[src/rtl/multicycle_control.sv]
// multicycle_control
//   Main control FSM for the multicycle MIPS datapath. It sequences fetch,
//   decode, execute, memory and writeback for R-type, lw, sw, beq, bne, addi
//   and j. It is a Moore machine, so every control output is decoded from the
//   state register alone. It also counts retired instructions and keeps a
//   sticky flag for unsupported opcodes.
//
// Ports
//   clk, rst_n      clock (rising edge); asynchronous active-low reset
//   Opcode          instr[31:26]; sampled only in DECODE and MEMADR
//   PCWrite         unconditional PC write
//   PCWriteCond     PC write if Zero (beq)
//   PCWriteCondNe   PC write if !Zero (bne)
//   IorD            memory address: 0 = PC, 1 = ALUOut
//   MemRead         memory read enable
//   MemWrite        memory write enable
//   IRWrite         instruction register load
//   MemtoReg        register write data: 0 = ALUOut, 1 = MDR
//   RegDst          destination register: 0 = rt, 1 = rd
//   RegWrite        register file write
//   ALUSrcA         ALU A: 0 = PC, 1 = A
//   ALUSrcB         ALU B: 00 = B, 01 = 4, 10 = imm, 11 = imm << 2
//   PCSource        PC source: 00 = ALU, 01 = ALUOut, 10 = jump target
//   AluOp           to alucontrol: 00 = add, 01 = sub, 10 = use funct
//   State           current state encoding (debug)
//   IllegalOp       sticky unsupported-opcode flag, cleared only by reset
//   InstrCount      retired-instruction count, wraps
module multicycle_control #(
  parameter int unsigned CNT_W = 16
) (
  input  logic             clk,
  input  logic             rst_n,
  input  logic [5:0]       Opcode,
  output logic             PCWrite,
  output logic             PCWriteCond,
  output logic             PCWriteCondNe,
  output logic             IorD,
  output logic             MemRead,
  output logic             MemWrite,
  output logic             IRWrite,
  output logic             MemtoReg,
  output logic             RegDst,
  output logic             RegWrite,
  output logic             ALUSrcA,
  output logic [1:0]       ALUSrcB,
  output logic [1:0]       PCSource,
  output logic [1:0]       AluOp,
  output logic [3:0]       State,
  output logic             IllegalOp,
  output logic [CNT_W-1:0] InstrCount
);

  localparam logic [5:0] OP_R    = 6'b000000;
  localparam logic [5:0] OP_LW   = 6'b100011;
  localparam logic [5:0] OP_SW   = 6'b101011;
  localparam logic [5:0] OP_BEQ  = 6'b000100;
  localparam logic [5:0] OP_BNE  = 6'b000101;
  localparam logic [5:0] OP_ADDI = 6'b001000;
  localparam logic [5:0] OP_J    = 6'b000010;

  typedef enum logic [3:0] {
    S_FETCH   = 4'd0,
    S_DECODE  = 4'd1,
    S_MEMADR  = 4'd2,
    S_MEMRD   = 4'd3,
    S_MEMWB   = 4'd4,
    S_MEMWR   = 4'd5,
    S_EXEC    = 4'd6,
    S_RTYPEWB = 4'd7,
    S_BEQ     = 4'd8,
    S_BNE     = 4'd9,
    S_ADDIEX  = 4'd10,
    S_ADDIWB  = 4'd11,
    S_JUMP    = 4'd12
  } state_e;

  state_e           state_q, state_d;
  logic             illegal_q, illegal_d;
  logic [CNT_W-1:0] count_q, count_d;
  logic             retire;

  always_ff @(posedge clk or negedge rst_n) begin
    if (!rst_n) begin
      state_q   <= S_FETCH;
      illegal_q <= 1'b0;
      count_q   <= '0;
    end else begin
      state_q   <= state_d;
      illegal_q <= illegal_d;
      count_q   <= count_d;
    end
  end

  // Next state, sticky illegal flag and retirement counter
  always_comb begin
    state_d   = S_FETCH;
    illegal_d = illegal_q;
    retire    = 1'b0;
    case (state_q)
      S_FETCH:  state_d = S_DECODE;
      S_DECODE: begin
        case (Opcode)
          OP_LW, OP_SW: state_d = S_MEMADR;
          OP_R:         state_d = S_EXEC;
          OP_BEQ:       state_d = S_BEQ;
          OP_BNE:       state_d = S_BNE;
          OP_ADDI:      state_d = S_ADDIEX;
          OP_J:         state_d = S_JUMP;
          default: begin
            // Abort back to FETCH without retiring
            state_d   = S_FETCH;
            illegal_d = 1'b1;
          end
        endcase
      end
      S_MEMADR:  state_d = (Opcode == OP_LW) ? S_MEMRD : S_MEMWR;
      S_MEMRD:   state_d = S_MEMWB;
      S_EXEC:    state_d = S_RTYPEWB;
      S_ADDIEX:  state_d = S_ADDIWB;
      S_MEMWB, S_MEMWR, S_RTYPEWB, S_BEQ, S_BNE, S_ADDIWB, S_JUMP: begin
        state_d = S_FETCH;
        retire  = 1'b1;
      end
      // Unreachable encodings recover to FETCH without retiring
      default:   state_d = S_FETCH;
    endcase
    count_d = retire ? count_q + CNT_W'(1) : count_q;
  end

  // Moore output decode
  always_comb begin
    PCWrite       = 1'b0;
    PCWriteCond   = 1'b0;
    PCWriteCondNe = 1'b0;
    IorD          = 1'b0;
    MemRead       = 1'b0;
    MemWrite      = 1'b0;
    IRWrite       = 1'b0;
    MemtoReg      = 1'b0;
    RegDst        = 1'b0;
    RegWrite      = 1'b0;
    ALUSrcA       = 1'b0;
    ALUSrcB       = 2'b00;
    PCSource      = 2'b00;
    AluOp         = 2'b00;
    case (state_q)
      S_FETCH: begin
        MemRead = 1'b1;
        IRWrite = 1'b1;
        PCWrite = 1'b1;
        ALUSrcB = 2'b01;
      end
      S_DECODE:  ALUSrcB = 2'b11;
      S_MEMADR: begin
        ALUSrcA = 1'b1;
        ALUSrcB = 2'b10;
      end
      S_MEMRD: begin
        MemRead = 1'b1;
        IorD    = 1'b1;
      end
      S_MEMWB: begin
        RegWrite = 1'b1;
        MemtoReg = 1'b1;
      end
      S_MEMWR: begin
        MemWrite = 1'b1;
        IorD     = 1'b1;
      end
      S_EXEC: begin
        ALUSrcA = 1'b1;
        AluOp   = 2'b10;
      end
      S_RTYPEWB: begin
        RegWrite = 1'b1;
        RegDst   = 1'b1;
      end
      S_BEQ: begin
        ALUSrcA     = 1'b1;
        AluOp       = 2'b01;
        PCWriteCond = 1'b1;
        PCSource    = 2'b01;
      end
      S_BNE: begin
        ALUSrcA       = 1'b1;
        AluOp         = 2'b01;
        PCWriteCondNe = 1'b1;
        PCSource      = 2'b01;
      end
      S_ADDIEX: begin
        ALUSrcA = 1'b1;
        ALUSrcB = 2'b10;
      end
      S_ADDIWB:  RegWrite = 1'b1;
      S_JUMP: begin
        PCWrite  = 1'b1;
        PCSource = 2'b10;
      end
      default: ;
    endcase
  end

  assign State      = state_q;
  assign IllegalOp  = illegal_q;
  assign InstrCount = count_q;

endmodule
[config.mk]
export PLATFORM = asap7
export DESIGN_NAME = multicycle_control
export DESIGN_NICKNAME = d
export VERILOG_FILES = /design/src/rtl/multicycle_control.sv
export SDC_FILE = /design/constraint.sdc
export NUM_CORES = 1
export LEC_CHECK = 0
export BUFFER_PORTS_ARGS = -buffer_cell BUFx4_ASAP7_75t_R
export CORE_ASPECT_RATIO = 0.6
export CORE_MARGIN = 3
export CORE_UTILIZATION = 49
export CORNER = BC
export CTS_BUF_LIST = BUFx4_ASAP7_75t_R BUFx8_ASAP7_75t_R
export DETAILED_ROUTE_END_ITERATION = 16
export HOLD_SLACK_MARGIN = 2.0
export PLACE_DENSITY = 0.8
export SLEW_MARGIN = 20
export SYNTH_ARGS = -nofsm -noshare
export SYNTH_HDL_FRONTEND = slang
export SYNTH_SLANG_ARGS = --single-unit
[constraint.sdc]
# times in ps, capacitances in fF
create_clock -name clk -period 190 [get_ports clk]
set_input_delay 19 -clock clk [delete_from_list [all_inputs] [get_ports clk]]
set_output_delay 19 -clock clk [all_outputs]
set_load 0.5 [all_outputs]
=== Word-level counts from Yosys, hierarchy flattened ===
Index checks and enable logic that the tools add are counted.

* Bits of input ports: 8
* Output and inout port bits: 38
* Register bits: 21

* Reduce and logical (&&, ||, !) cells: 13
* Equal/unequal tests: 18
* $add $sub $neg: 1
* Bitwise logic cells: 1
* Muxes and demuxes: 18

{| class="wikitable"
|+ Operators by type and width
! cell !! count
|-
| 4-bit one-hot mux with 6 select lines || 2
|-
| 4-bit equality test (second input constant) || 5
|-
| 16-bit by 1-bit adder with 16-bit output (second input constant) || 1
|-
| 4-bit by 3-bit equality test with 1-bit output (second input constant) || 4
|-
| 7-bit OR reduction || 2
|-
| 6-bit by 3-bit equality test with 1-bit output (second input constant) || 2
|-
| 6-bit equality test (second input constant) || 2
|-
| 1-bit two-way mux || 12
|-
| 2-bit OR reduction || 6
|-
| 4-bit by 2-bit equality test with 1-bit output (second input constant) || 2
|-
| 2-bit one-hot mux with 2 select lines || 2
|-
| 6-bit by 2-bit equality test with 1-bit output (second input constant) || 1
|-
| 6-bit by 4-bit equality test with 1-bit output (second input constant) || 1
|-
| 6-bit logical NOT || 1
|-
| 2-bit one-hot mux with 3 select lines || 1
|-
| 5-bit OR reduction || 1
|-
| 4-bit by 1-bit equality test with 1-bit output (second input constant) || 1
|-
| 4-bit logical NOT || 1
|-
| 3-bit two-way mux || 1
|-
| 3-bit OR reduction || 1
|-
| 2-bit AND reduction || 1
|-
| 1-bit NOT || 1
|}

=== Longest topological paths before layout ===
Gate-level depths: netlist of run 1.

* Depth after elaboration: 4
* Mapped depth: 6

=== Worst setup path before layout of run 1 ===
OpenSTA, ideal clock, no wires.

* Kind: register -> register
* Start point: register state_q[0], in the netlist State[0]
* End point: register count_q[13], in the netlist InstrCount[13]
* Cell stages (with the launch flop): 7
* Arrival time: 169.5 ps
* Setup slack: 5.4 ps
* Clock period less this slack: 184.6 ps
* Cells stage by stage: DFFASRHQNx1 -> BUFx6f -> OR3x1 -> OA211x2 -> NAND2x2 -> OR5x1 -> XNOR2x1

* Longest elaborated chain between the ends: 3
* Elaborated cells on any way between the ends: 9

{| class="wikitable"
|+ Ends and longest elaborated chain
! element !! line !! source
|-
| from (decl) || 77 || <nowiki>state_e state_q, state_d;</nowiki>
|-
| from (signal assigned) || 88 || <nowiki>state_q <= state_d;</nowiki>
|-
| 4-bit by 3-bit equality test with 1-bit output or 4-bit equality test (tied branches) || 99 || <nowiki>case (state_q)</nowiki>
|-
| 7-bit OR reduction (*) || 99 ||
|-
| 1-bit two-way mux (*) || 99 ||
|-
| to (signal assigned) || 90 || <nowiki>count_q <= count_d;</nowiki>
|-
| to (decl) || 79 || <nowiki>logic [CNT_W-1:0] count_q, count_d;</nowiki>
|}

Every way passes the cells marked *; elsewhere a longest branch is shown, timed or not.
A chain may end at the register's enable or synchronous reset.

=== Final worst setup path of run 1 ===
* Start point: register state_q[3], in the netlist State[3]
* End point: register count_q[13], in the netlist InstrCount[13]

The elaborated chain is that of the path after synthesis.

==> results.txt, run 1 <==
Total clock sinks - 21
Count leader, synth - INVx1
H-tree Lvls - 1
Failing checks - negative setup slack
Synth Instances - 150
Final Critical Period - 194 ps
Final setup vio count - 10
CTS Buffer Depth - 2
Routed via count - 1737
Hold Crit Start - Opcode[0]
Cell area after layout - 30.1 um2
Fraction of final layout cells sized beyond drive strength 1 - 50.4%
Status - finished with violations
Die W - 14.3 um
Area Growth Syn to Fin - 49.1%
Number of I/O port buffers - 45
CP Launch Point - State[3]
FF+latch count, synth - 21
VDD IR-drop max - 0.00691 V
Clock Pin Slew Worst Setup and Hold Paths - 18 ps
Ys flop type - DFFASRHQNx1
Post-Route WL - 576 um
Slew Limit Fails - 0
Global-route wire length before repair - 870 um
Commonest cells post-synth - INVx1 (29), DFFASRHQNx1 (21), AND3x1 (13)
Busiest layer in global routing - M3
Pwr Total - 0.635 mW
Die area - 157 um2
GRT Total Usage - 4.27%
Multi-input gate area - 10.7 um2
RR Startpoint - State[3]
CTS buffer count - 3
Worst setup SP type - flop
FP Rows - 17
Pwr Density - 21100 nW/um2
CTS Root Cell - BUFx4
Relative slew slack - 79.3%
Skew-Pair Late Insertion Delay - 40 ps
Asr flop ratio synth - 100%
Slew @ Worst Pin - 66.1 ps
RSZ-0062 raised after global routing - true
Leakage - 20.5 nW
Chip height - 11.0 um
Hold Crit Class - primary input to flop
Critical Path Fanout Max - 7
DP Area - 26.9 um2
Synth Warn # - 1
Top cells by area, synth - DFFASRHQNx1 (39%), XNOR2x2 (9.5%), INVx1 (6.3%)
Number of fill cells - 179
Mean post-synth cell area - 0.134 um2
Fin Hold WS - 12.8 ps
Ant. Diodes - 0
IO Pins - 46
Worst Path Required - 216 ps
CP Class - flop to flop
Initial core utilization - 53.5%
Register area - 7.96 um2
Dpl ws - 11.7 ps
Critical Path End Type - flop
M2 Use GR - 8.05%
GR Util M4 - 2.06%
Max Fclk - 5160 MHz
DR pass1 iterations - 2
Fin util - 79.8%
Clock Skew - 2.36 ps
Final worst setup slack - -3.77 ps
Max Cap Viol - 0
Vias/cell - 6.34
R2R setup slack - -4 ps
Hold Fails Final Rpt - 0
M3 GRT Util - 8.64%
Final period util - 102%
Antenna viol nets, final - 0
TritonCTS clock tree - done
Largest net degree at the start of global routing - 22
Yosys top cell by area - DFFASRHQNx1
Post-synth cell types - 28
Grt total ovfl - 0
Vias in the first global route - 1633
Nets@finish - 249
Core Area - 37.7 um2
Post-synthesis sequential area ratio - 39.5%
CP arrival - 220 ps
DRC errors left - 0
Detailed placement HPWL - 439 um
Initial DRC count - 46
Post-synth top area share - 39.5%
Final Wtd Congestion - 0.523
Netlist area before placement - 20.2 um2
WL per Instance - 2.10 um
-- registers in the layout (all words and copies together) (netlist names) --
register	cells
InstrCount	16
State	4
IllegalOp	1
-- per-layer routing --
metal  vias to the layer above  wire length [um]
M7                           -                 0
M6                           0                 0
M5                           0                28
M4                          35                83
M3                         141               295
M2                         917               168
M1                         644                 -
-- cells in the final DEF, fill, tap and decap left out, types with 3 or more instances in the layout --
| master | count |
|---|---|
| AND2x4 | 6 |
| AND3x1 | 11 |
| AO21x1 | 4 |
| BUFx2 | 3 |
| BUFx3 | 17 |
| BUFx4 | 38 |
| BUFx4f | 9 |
| BUFx6f | 9 |
| DFFASRHQNx1 | 21 |
| INVx1 | 26 |
| NAND2x1 | 3 |
| NAND2x2 | 3 |
| NOR2x1 | 4 |
| OA211x2 | 5 |
| OA21x2 | 3 |
| OR3x1 | 9 |
| OR4x1 | 8 |
| OR5x1 | 3 |
| TIEHIx1 | 21 |
| XNOR2x1 | 3 |
| XNOR2x2 | 12 |
| XOR2x2 | 3 |
-- where the power goes --
group	internal, mW	switching (mW)	leakage (nW)
logic	0.224	0.153	18.1
registers	0.145	0.0206	2.20
clock network	0.0398	0.0528	0.261
-- cell families after synthesis --
family,Yosys count,synth area share (%)
DFF,21,39.5
and+or+nand+nor,55,25.9
adders and majority gates,1,0.651
AOI/OAI and AO/OA,17,9.18
other,1,0.217
buffers and inverters,37,10.1
xor gates and xnor gates,18,14.5
-- worst paths after layout --
path	to	cells past startpoint
max in group asynchronous	State[0]	3
worst max-delay path	InstrCount[13]	6
worst min register to register	InstrCount[5]	2
worst max register to register	InstrCount[13]	6
worst min-delay path	State[0]	3
min in group asynchronous	InstrCount[12]	3
-- critical path, stage by stage (launching register included) --
cell and delay, ps:
DFFASRHQNx1 51, BUFx3 19, OR3x1 18, OA211x2 34, NAND2x2 17, OR5x1 23
XNOR2x1 16
-- stage by stage --
step,TNS [ps],instances
3_3_place_gp,0,252
4_1_cts,-2.91,269
6_report,-14.4,274
2_1_floorplan,0,170
5_1_grt,-110,274
3_5_place_dp,0,252
-- final cells by class --
cell class	count	share of cell area, %
multi-input cells	91	35.7
flip-flops and latches	21	26.5
repair buffers	73	25.4
inverters	30	4.85
well taps	34	3.30
tie cells	21	3.06
clock buffers	3	1.02
clock inverters	1	0.194
-- timing repair --
| action | in CTS | in global routing |
|---|---|---|
| gates cloned | 2 | 0 |
| setup buffers | 9 | 5 |
| hold buffers | 2 | 0 |
| gates resized for setup | 18 | 23 |
| endpoints found under the setup margin | 15 | 24 |
| endpoints found under the hold margin | 21 | 0 |
| pin swaps | 7 | 12 |
No activity file was read; power rests on OpenSTA's default activity.
==> inputs of run 2 (changes only) <==
--- a/config.mk
+++ b/config.mk
@@ -11,5 +11,5 @@
 export CORE_UTILIZATION = 49
 export CORNER = BC
-export CTS_BUF_LIST = BUFx4_ASAP7_75t_R BUFx8_ASAP7_75t_R
+export CTS_BUF_LIST = BUFx8_ASAP7_75t_R
 export DETAILED_ROUTE_END_ITERATION = 16
 export HOLD_SLACK_MARGIN = 2.0
==> constraint.sdc (replaced) <==
# times in ps, capacitances in fF
create_clock -name clk -period 190 [get_ports clk]
set_input_delay 28.5 -clock clk [delete_from_list [all_inputs] [get_ports clk]]
set_output_delay 28.5 -clock clk [all_outputs]
set_load 0.5 [all_outputs]
==> run 2 against run 1 <==
  * The run still ends with negative setup slack unresolved
  * Sequential share of layout area decreased by 0.38 points
  * Cell area increased by 1.5%
  * Flip-flop and latch count unchanged
  * Sequential power about the same
  * Worst setup slack got worse by 1.2 ps
  * Combinational power increased by 7.7%
  * Via count increased by 1.7%
  * Critical endpoint unchanged
  * Largest cell class unchanged
  * Highest routed layer unchanged
==> results.txt, run 2 (synthesis results as in run 1) <==
Slew Limit Fails - 0 (unchanged)
DRC errors left - 0 (unchanged)
GRT Total Usage - 4.04% (was 4.27%)
Largest net degree at the start of global routing - 22 (unchanged)
Dpl ws - 8.00 ps (was 11.7 ps)
Post-Route Setup TNS - -32.9 ps (was -14.4 ps)
CP arrival - 216 ps (was 220 ps)
Detailed placement HPWL - 442 um (was 439 um)
DR top layer - M5 (unchanged)
Fraction of final layout cells sized beyond drive strength 1 - 50.2% (was 50.4%)
Global-route wire length before repair - 828 um (was 870 um)
DR pass1 iterations - 4 (was 2)
Number of I/O port buffers - 45 (unchanged)
Grt total ovfl - 0 (unchanged)
Total clock sinks - 21 (unchanged)
Routed via count - 1766 (was 1737)
Antenna viol nets, final - 0 (unchanged)
Final worst setup slack - -4.97 ps (was -3.77 ps)
Wire length on M3 - 287 um (was 295 um)
Vias in the first global route - 1611 (was 1633)
Ant. Diodes - 0 (unchanged)
FP Rows - 17 (unchanged)
Pwr Density - 22900 nW/um2 (was 21100 nW/um2)
VDD IR-drop max - 0.00781 V (was 0.00691 V)
Die area - 157 um2 (unchanged)
Max Fclk - 5130 MHz (was 5160 MHz)
Max Cap Viol - 0 (unchanged)
Most common cell after layout, fill and taps aside - BUFx4 (unchanged)
Critical R2R Capture - InstrCount[13] (unchanged)
Die W - 14.3 um (unchanged)
Cell area after layout - 30.5 um2 (was 30.1 um2)
Skew-Pair Late Insertion Delay - 35 ps (was 40 ps)
RSZ-0062 raised after global routing - true (unchanged)
Cell Chain, Critical Path - BUFx3 > OR3x1 > OA211x2 > NAND2x2 > OR5x1 > XNOR2x1 (unchanged)
Commonest non-fill, non-tap cells in the layout - BUFx4 (35), INVx1 (27), DFFASRHQNx1 (21), TIEHIx1 (21), BUFx3 (19) (was BUFx4 (38), INVx1 (26), DFFASRHQNx1 (21), TIEHIx1 (21), BUFx3 (17))
IO Pins - 46 (unchanged)
Final period util - 103% (was 102%)
Hold Crit Class - primary input to asynchronous set/reset pin (was primary input to flop)
Leakage - 20.8 nW (was 20.5 nW)
CTS Buffer Depth - 2 (unchanged)
Highest-delay cell along the critical path - DFFASRHQNx1 (unchanged)
CP Class - flop to flop (unchanged)
DP Area - 27.1 um2 (was 26.9 um2)
M4 wire length - 66 um (was 83 um)
H-tree Lvls - 1 (unchanged)
Status - finished with violations (unchanged)
Post-Route WL - 591 um (was 576 um)
Slew @ Worst Pin - 38.1 ps (was 66.1 ps)
RR Startpoint - State[3] (unchanged)
Critical Path End Type - flop (unchanged)
Final setup vio count - 15 (was 10)
Worst setup SP type - flop (unchanged)
DRT M2 WL - 196 um (was 168 um)
Vias/cell - 6.47 (was 6.34)
Final Wtd Congestion - 0.527 (was 0.523)
Initial core utilization - 53.5% (unchanged)
CTS Root Cell - BUFx8 (was BUFx4)
Initial DRC count - 39 (was 46)
Core Area - 37.7 um2 (unchanged)
Final Critical Period - 195 ps (was 194 ps)
Hold Fails Final Rpt - 0 (unchanged)
Nets@finish - 248 (was 249)
Relative slew slack - 88.1% (was 79.3%)
Area Growth Syn to Fin - 51.3% (was 49.1%)
Clock Skew - 2.02 ps (was 2.36 ps)
Worst R2R Path Depth - 6 (unchanged)
Failing checks - negative setup slack (unchanged)
WL per Instance - 2.16 um (was 2.10 um)
Critical Path Fanout Max - 7 (unchanged)
CTS buffer count - 3 (unchanged)
Worst Path Required - 211 ps (was 216 ps)
Slowest stage delay, CP - 49 ps (was 51 ps)
Max reg flops - 16 (unchanged)
Chip height - 11.0 um (unchanged)
Clock Pin Slew Worst Setup and Hold Paths - 13 ps (was 18 ps)
R2R setup slack - -5 ps (was -4 ps)
TritonCTS clock tree - done (unchanged)
==> run 2: changes by cell type in the layout (fill, tap and decap cells not counted), sizes merged <==
cell,delta
BUF,-1
==> run 2: layout make-up <==
class / count / area (um2)
Inverter: 30 / 1.50
Multi-Input combinational cell: 91 / 10.9
Tie cell: 21 / 0.919
Fill cell: 162 / 7.17
Clock buffer: 3 / 0.525
Clock inverter: 1 / 0.0437
Timing Repair Buffer: 72 / 7.67
Tap cell: 34 / 0.991
Sequential cell: 21 / 7.96
==> run 2: metal layers <==
layer / vias up / track usage [%]
M1: 640 / -
M2: 970 / 7.56
M3: 119 / 7.84
M4: 37 / 2.21
M5: 0 / 2.19
M6: 0 / 0
M7: - / 0
==> run 2: repair_timing <==
| item | in CTS | in global routing |
|---|---|---|
| resized for setup | 23 | 19 |
| setup buffers | 8 | 6 |
| hold buffers | 1 | 0 |
| pin swaps | 7 | 18 |
| setup endpoints to repair | 14 | 23 |
| hold endpoints to repair | 21 | 0 |
==> run 2: report_power, final <==
part | switching (mW) | internal (mW)
sequential | 0.0222 | 0.145
clock | 0.0522 | 0.0729
combinational | 0.161 | 0.245
total | 0.235 | 0.464
==> run 2: metrics by stage <==
stage               hold WS [ps]  instances  power (mW)  util [%]
CTS                         11.2        267       0.654      77.5
global route                11.9        273       0.719      81.0
detailed placement          37.8        254       0.493      72.0
floorplan                   11.6        170       0.347         -
finish                      9.94        273       0.699      81.0
global placement            37.9        254       0.489      72.0
==> run 2: worst max-delay path by stage <==
stage	slack, ps	from	to
after floorplan	5	State[0]	InstrCount[13]
after global placement	11	State[0]	InstrCount[13]
after detailed placement	8	State[2]	InstrCount[4]
after CTS	-3	State[1]	RegWrite
after global routing	-7	State[3]	InstrCount[13]
final	-5	State[3]	InstrCount[13]
==> run 2: critical path: cells and delay by family (launching register included) <==
family	cells	cell delay, ps
xor gates and xnor gates	1	16
DFF	1	49
and+or+nand+nor	3	60
buffers and inverters	1	19
AOI/OAI and AO/OA	1	35
==> inputs of run 3 (changes only) <==
CORE_UTILIZATION = 57   (was 49)
PLACE_DENSITY = 0.87   (was 0.8)
clock period = 250 ps   (was 190 ps; I/O delays follow)
==> run 3 against run 2 <==
  * The flow now finishes without violations
  * Cell area fell by 12%
  * Non-clock buffer count fell by 24
  * First-iteration DRC count rose by 82%
  * Sequential power fell by 17%
  * Sequential share of layout area rose by 3.7 points
  * Register-to-register slack improved by 62 ps
  * Flip-flop and latch count did not move
  * Critical endpoint is now MemWrite
==> results.txt, run 3 (synthesis results as in run 1) <==
Status - finished, final reports clean (was finished with violations)
DR top layer - M5 (unchanged)
Final setup vio count - 0 (was 15)
CTS Root Cell - BUFx8 (unchanged)
Slew @ Worst Pin - 64.8 ps (was 38.1 ps)
Hold Fails Final Rpt - 0 (unchanged)
Final Critical Period - 231 ps
FP Rows - 16 (was 17)
Worst path bufs/invs - 3 (was 1)
Final period util - 92.5%
Combinational share of power - 46.5% (was 58.1%)
Ant. Diodes - 0 (unchanged)
Critical R2R Capture - InstrCount[13] (unchanged)
VDD IR-drop max - 0.00502 V (was 0.00781 V)
Fraction of final layout cells sized beyond drive strength 1 - 40.9% (was 50.2%)
Critical Path End Type - output port (was flop)
Slew Limit Fails - 0 (unchanged)
Pwr Total - 0.440 mW (was 0.699 mW)
CTS buffer count - 3 (unchanged)
IO Pins - 46 (unchanged)
Leakage - 15.9 nW (was 20.8 nW)
Max Cap Viol - 0 (unchanged)
Worst R2R Path Depth - 5 (was 6)
Highest-delay cell along the critical path - DFFASRHQNx1 (unchanged)
Chip height - 10.6 um (was 11.0 um)
P_sw - 0.151 mW (was 0.235 mW)
Grt total ovfl - 0 (unchanged)
Initial DRC count - 71 (was 39)
H-tree Lvls - 1 (unchanged)
Fin util - 81.3% (was 81.0%)
Area Growth Syn to Fin - 32.6% (was 51.3%)
Antenna viol nets, final - 0 (unchanged)
Number of fill cells - 163 (was 162)
Clock Skew - 1.10 ps (was 2.02 ps)
Placed insts - 243 (was 254)
CTS Buffer Depth - 2 (unchanged)
Nets@finish - 224 (was 248)
GRT Total Usage - 4.15% (was 4.04%)
RR Startpoint - State[0] (was State[3])
Worst setup SP type - flop (unchanged)
Relative slew slack - 79.7% (was 88.1%)
Sequential group share of total power - 31.8% (was 24.0%)
Clock Pin Slew Worst Setup and Hold Paths - 11 ps (was 13 ps)
Detailed placement HPWL - 430 um (was 442 um)
Finished Layout Cells - 247 (was 273)
WL per Instance - 2.01 um (was 2.16 um)
CP arrival - 194 ps (was 216 ps)
Max reg flops - 16 (unchanged)
CP top delay family - buffers and inverters (was simple AND/OR/NAND/NOR gates)
Setup Buffers After CTS - 0 (was 8)
Critical Path Fanout Max - 9 (was 7)
Cell Chain, Critical Path - BUFx3 > INVx1 > AND2x2 > AND3x1 > BUFx4 (was BUFx3 > OR3x1 > OA211x2 > NAND2x2 > OR5x1 > XNOR2x1)
Total clock sinks - 21 (unchanged)
Max Fclk - 4320 MHz
Core Area - 32.9 um2 (was 37.7 um2)
Commonest non-fill, non-tap cells in the layout - BUFx4 (45), INVx1 (30), DFFASRHQNx1 (21), TIEHIx1 (21), AND3x1 (13) (was BUFx4 (35), INVx1 (27), DFFASRHQNx1 (21), TIEHIx1 (21), BUFx3 (19))
Die area - 145 um2 (was 157 um2)
Largest net degree at the start of global routing - 22 (unchanged)
Hold buffers post-CTS - 0 (was 1)
Internal Power - 0.290 mW (was 0.464 mW)
Clock Power Share - 21.7% (was 17.9%)
Post-Route Setup TNS - 0 ps (was -32.9 ps)
Cell area after layout - 26.7 um2 (was 30.5 um2)
Slowest stage delay, CP - 56 ps (was 49 ps)
DRC errors left - 0 (unchanged)
Most common cell after layout, fill and taps aside - BUFx4 (unchanged)
Die W - 13.7 um (was 14.3 um)
Skew-Pair Late Insertion Delay - 34 ps (was 35 ps)
Wire length on M3 - 249 um (was 287 um)
Post-CTS Resized - 0 (was 23)
RSZ-0062 raised after global routing - false (was true)
M4 wire length - 80 um (was 66 um)
Vias/cell - 6.34 (was 6.47)
Routed via count - 1565 (was 1766)
Vias in the first global route - 1436 (was 1611)
Pwr Density - 16500 nW/um2 (was 22900 nW/um2)
Sw Share - 34.2% (was 33.6%)
Initial core utilization - 61.3% (was 53.5%)
Hold Crit Class - primary input to asynchronous set/reset pin (unchanged)
DP Area - 26.2 um2 (was 27.1 um2)
DR pass1 iterations - 3 (was 4)
CP Class - flop to output port (was flop to flop)
R2R setup slack - 57 ps (was -5 ps)
Worst Path Required - 213 ps (was 211 ps)
DRT M2 WL - 133 um (was 196 um)
Final Wtd Congestion - 0.556 (was 0.527)
Number of I/O port buffers - 45 (unchanged)
Post-Route WL - 497 um (was 591 um)
TritonCTS clock tree - done (unchanged)
Global-route wire length before repair - 767 um (was 828 um)
-- run 3: cell types whose count changed in the layout (fill, tap and decap cells not counted), moves of 3 or more --
cell    before  now
AND2x2       2    8
BUFx4       35   45
INVx1       27   30
BUFx4f       8    0
BUFx3       19    3
AND2x4       6    0
BUFx6f       8    0
-- run 3: area by class of cell --
| cell class | count | area [um2] | share of cell area (%) |
|---|---|---|---|
| Clock buffer | 3 | 0.525 | 1.96 |
| Clock inverter | 1 | 0.0437 | 0.164 |
| Inverter | 30 | 1.37 | 5.13 |
| Multi-Input combinational cell | 91 | 10.1 | 37.9 |
| Sequential cell | 21 | 7.96 | 29.8 |
| Tap cell | 32 | 0.933 | 3.49 |
| Tie cell | 21 | 0.919 | 3.44 |
| Timing Repair Buffer | 48 | 4.86 | 18.2 |
-- run 3: power groups by stage --
stage	logic, mW	registers [mW]	clock network [mW]
2_1_floorplan	0.131	0.133	0
4_1_cts	0.208	0.140	0.0952
5_1_grt	0.217	0.142	0.0999
3_3_place_gp	0.205	0.140	0
3_5_place_dp	0.207	0.141	0
6_report	0.205	0.140	0.0954
-- run 3: stage by stage --
stage,setup slack (ps),hold slack [ps]
global placement,58.9,46.1
floorplan,65.4,20.6
finish,18.7,7.97
detailed placement,56.3,46.9
global route,9.61,9.36
CTS,18.7,9.08
-- run 3: layer usage --
layer	GRT usage, %	vias up
M7	0	-
M6	0	0
M5	1.69	0
M4	2.83	32
M3	8.49	128
M2	7.29	810
M1	-	595
-- run 3: worst max-delay path by stage --
stage          slack (ps)      from             end  cells past startpoint
3_5_place_dp           56  State[2]        MemWrite                      5
6_report               19  State[2]        MemWrite                      5
5_1_grt                10  State[2]        MemWrite                      5
4_1_cts                19  State[2]        MemWrite                      5
2_1_floorplan          65  State[0]  InstrCount[13]                      6
3_3_place_gp           59  State[2]        MemWrite                      5
-- run 3: worst register-to-register path, stage delays in order (launching register included) --
cell and delay, ps:
DFFASRHQNx1 55, OR3x1 26, OA211x2 36, NAND2x2 21, OR5x1 25, XNOR2x1 16
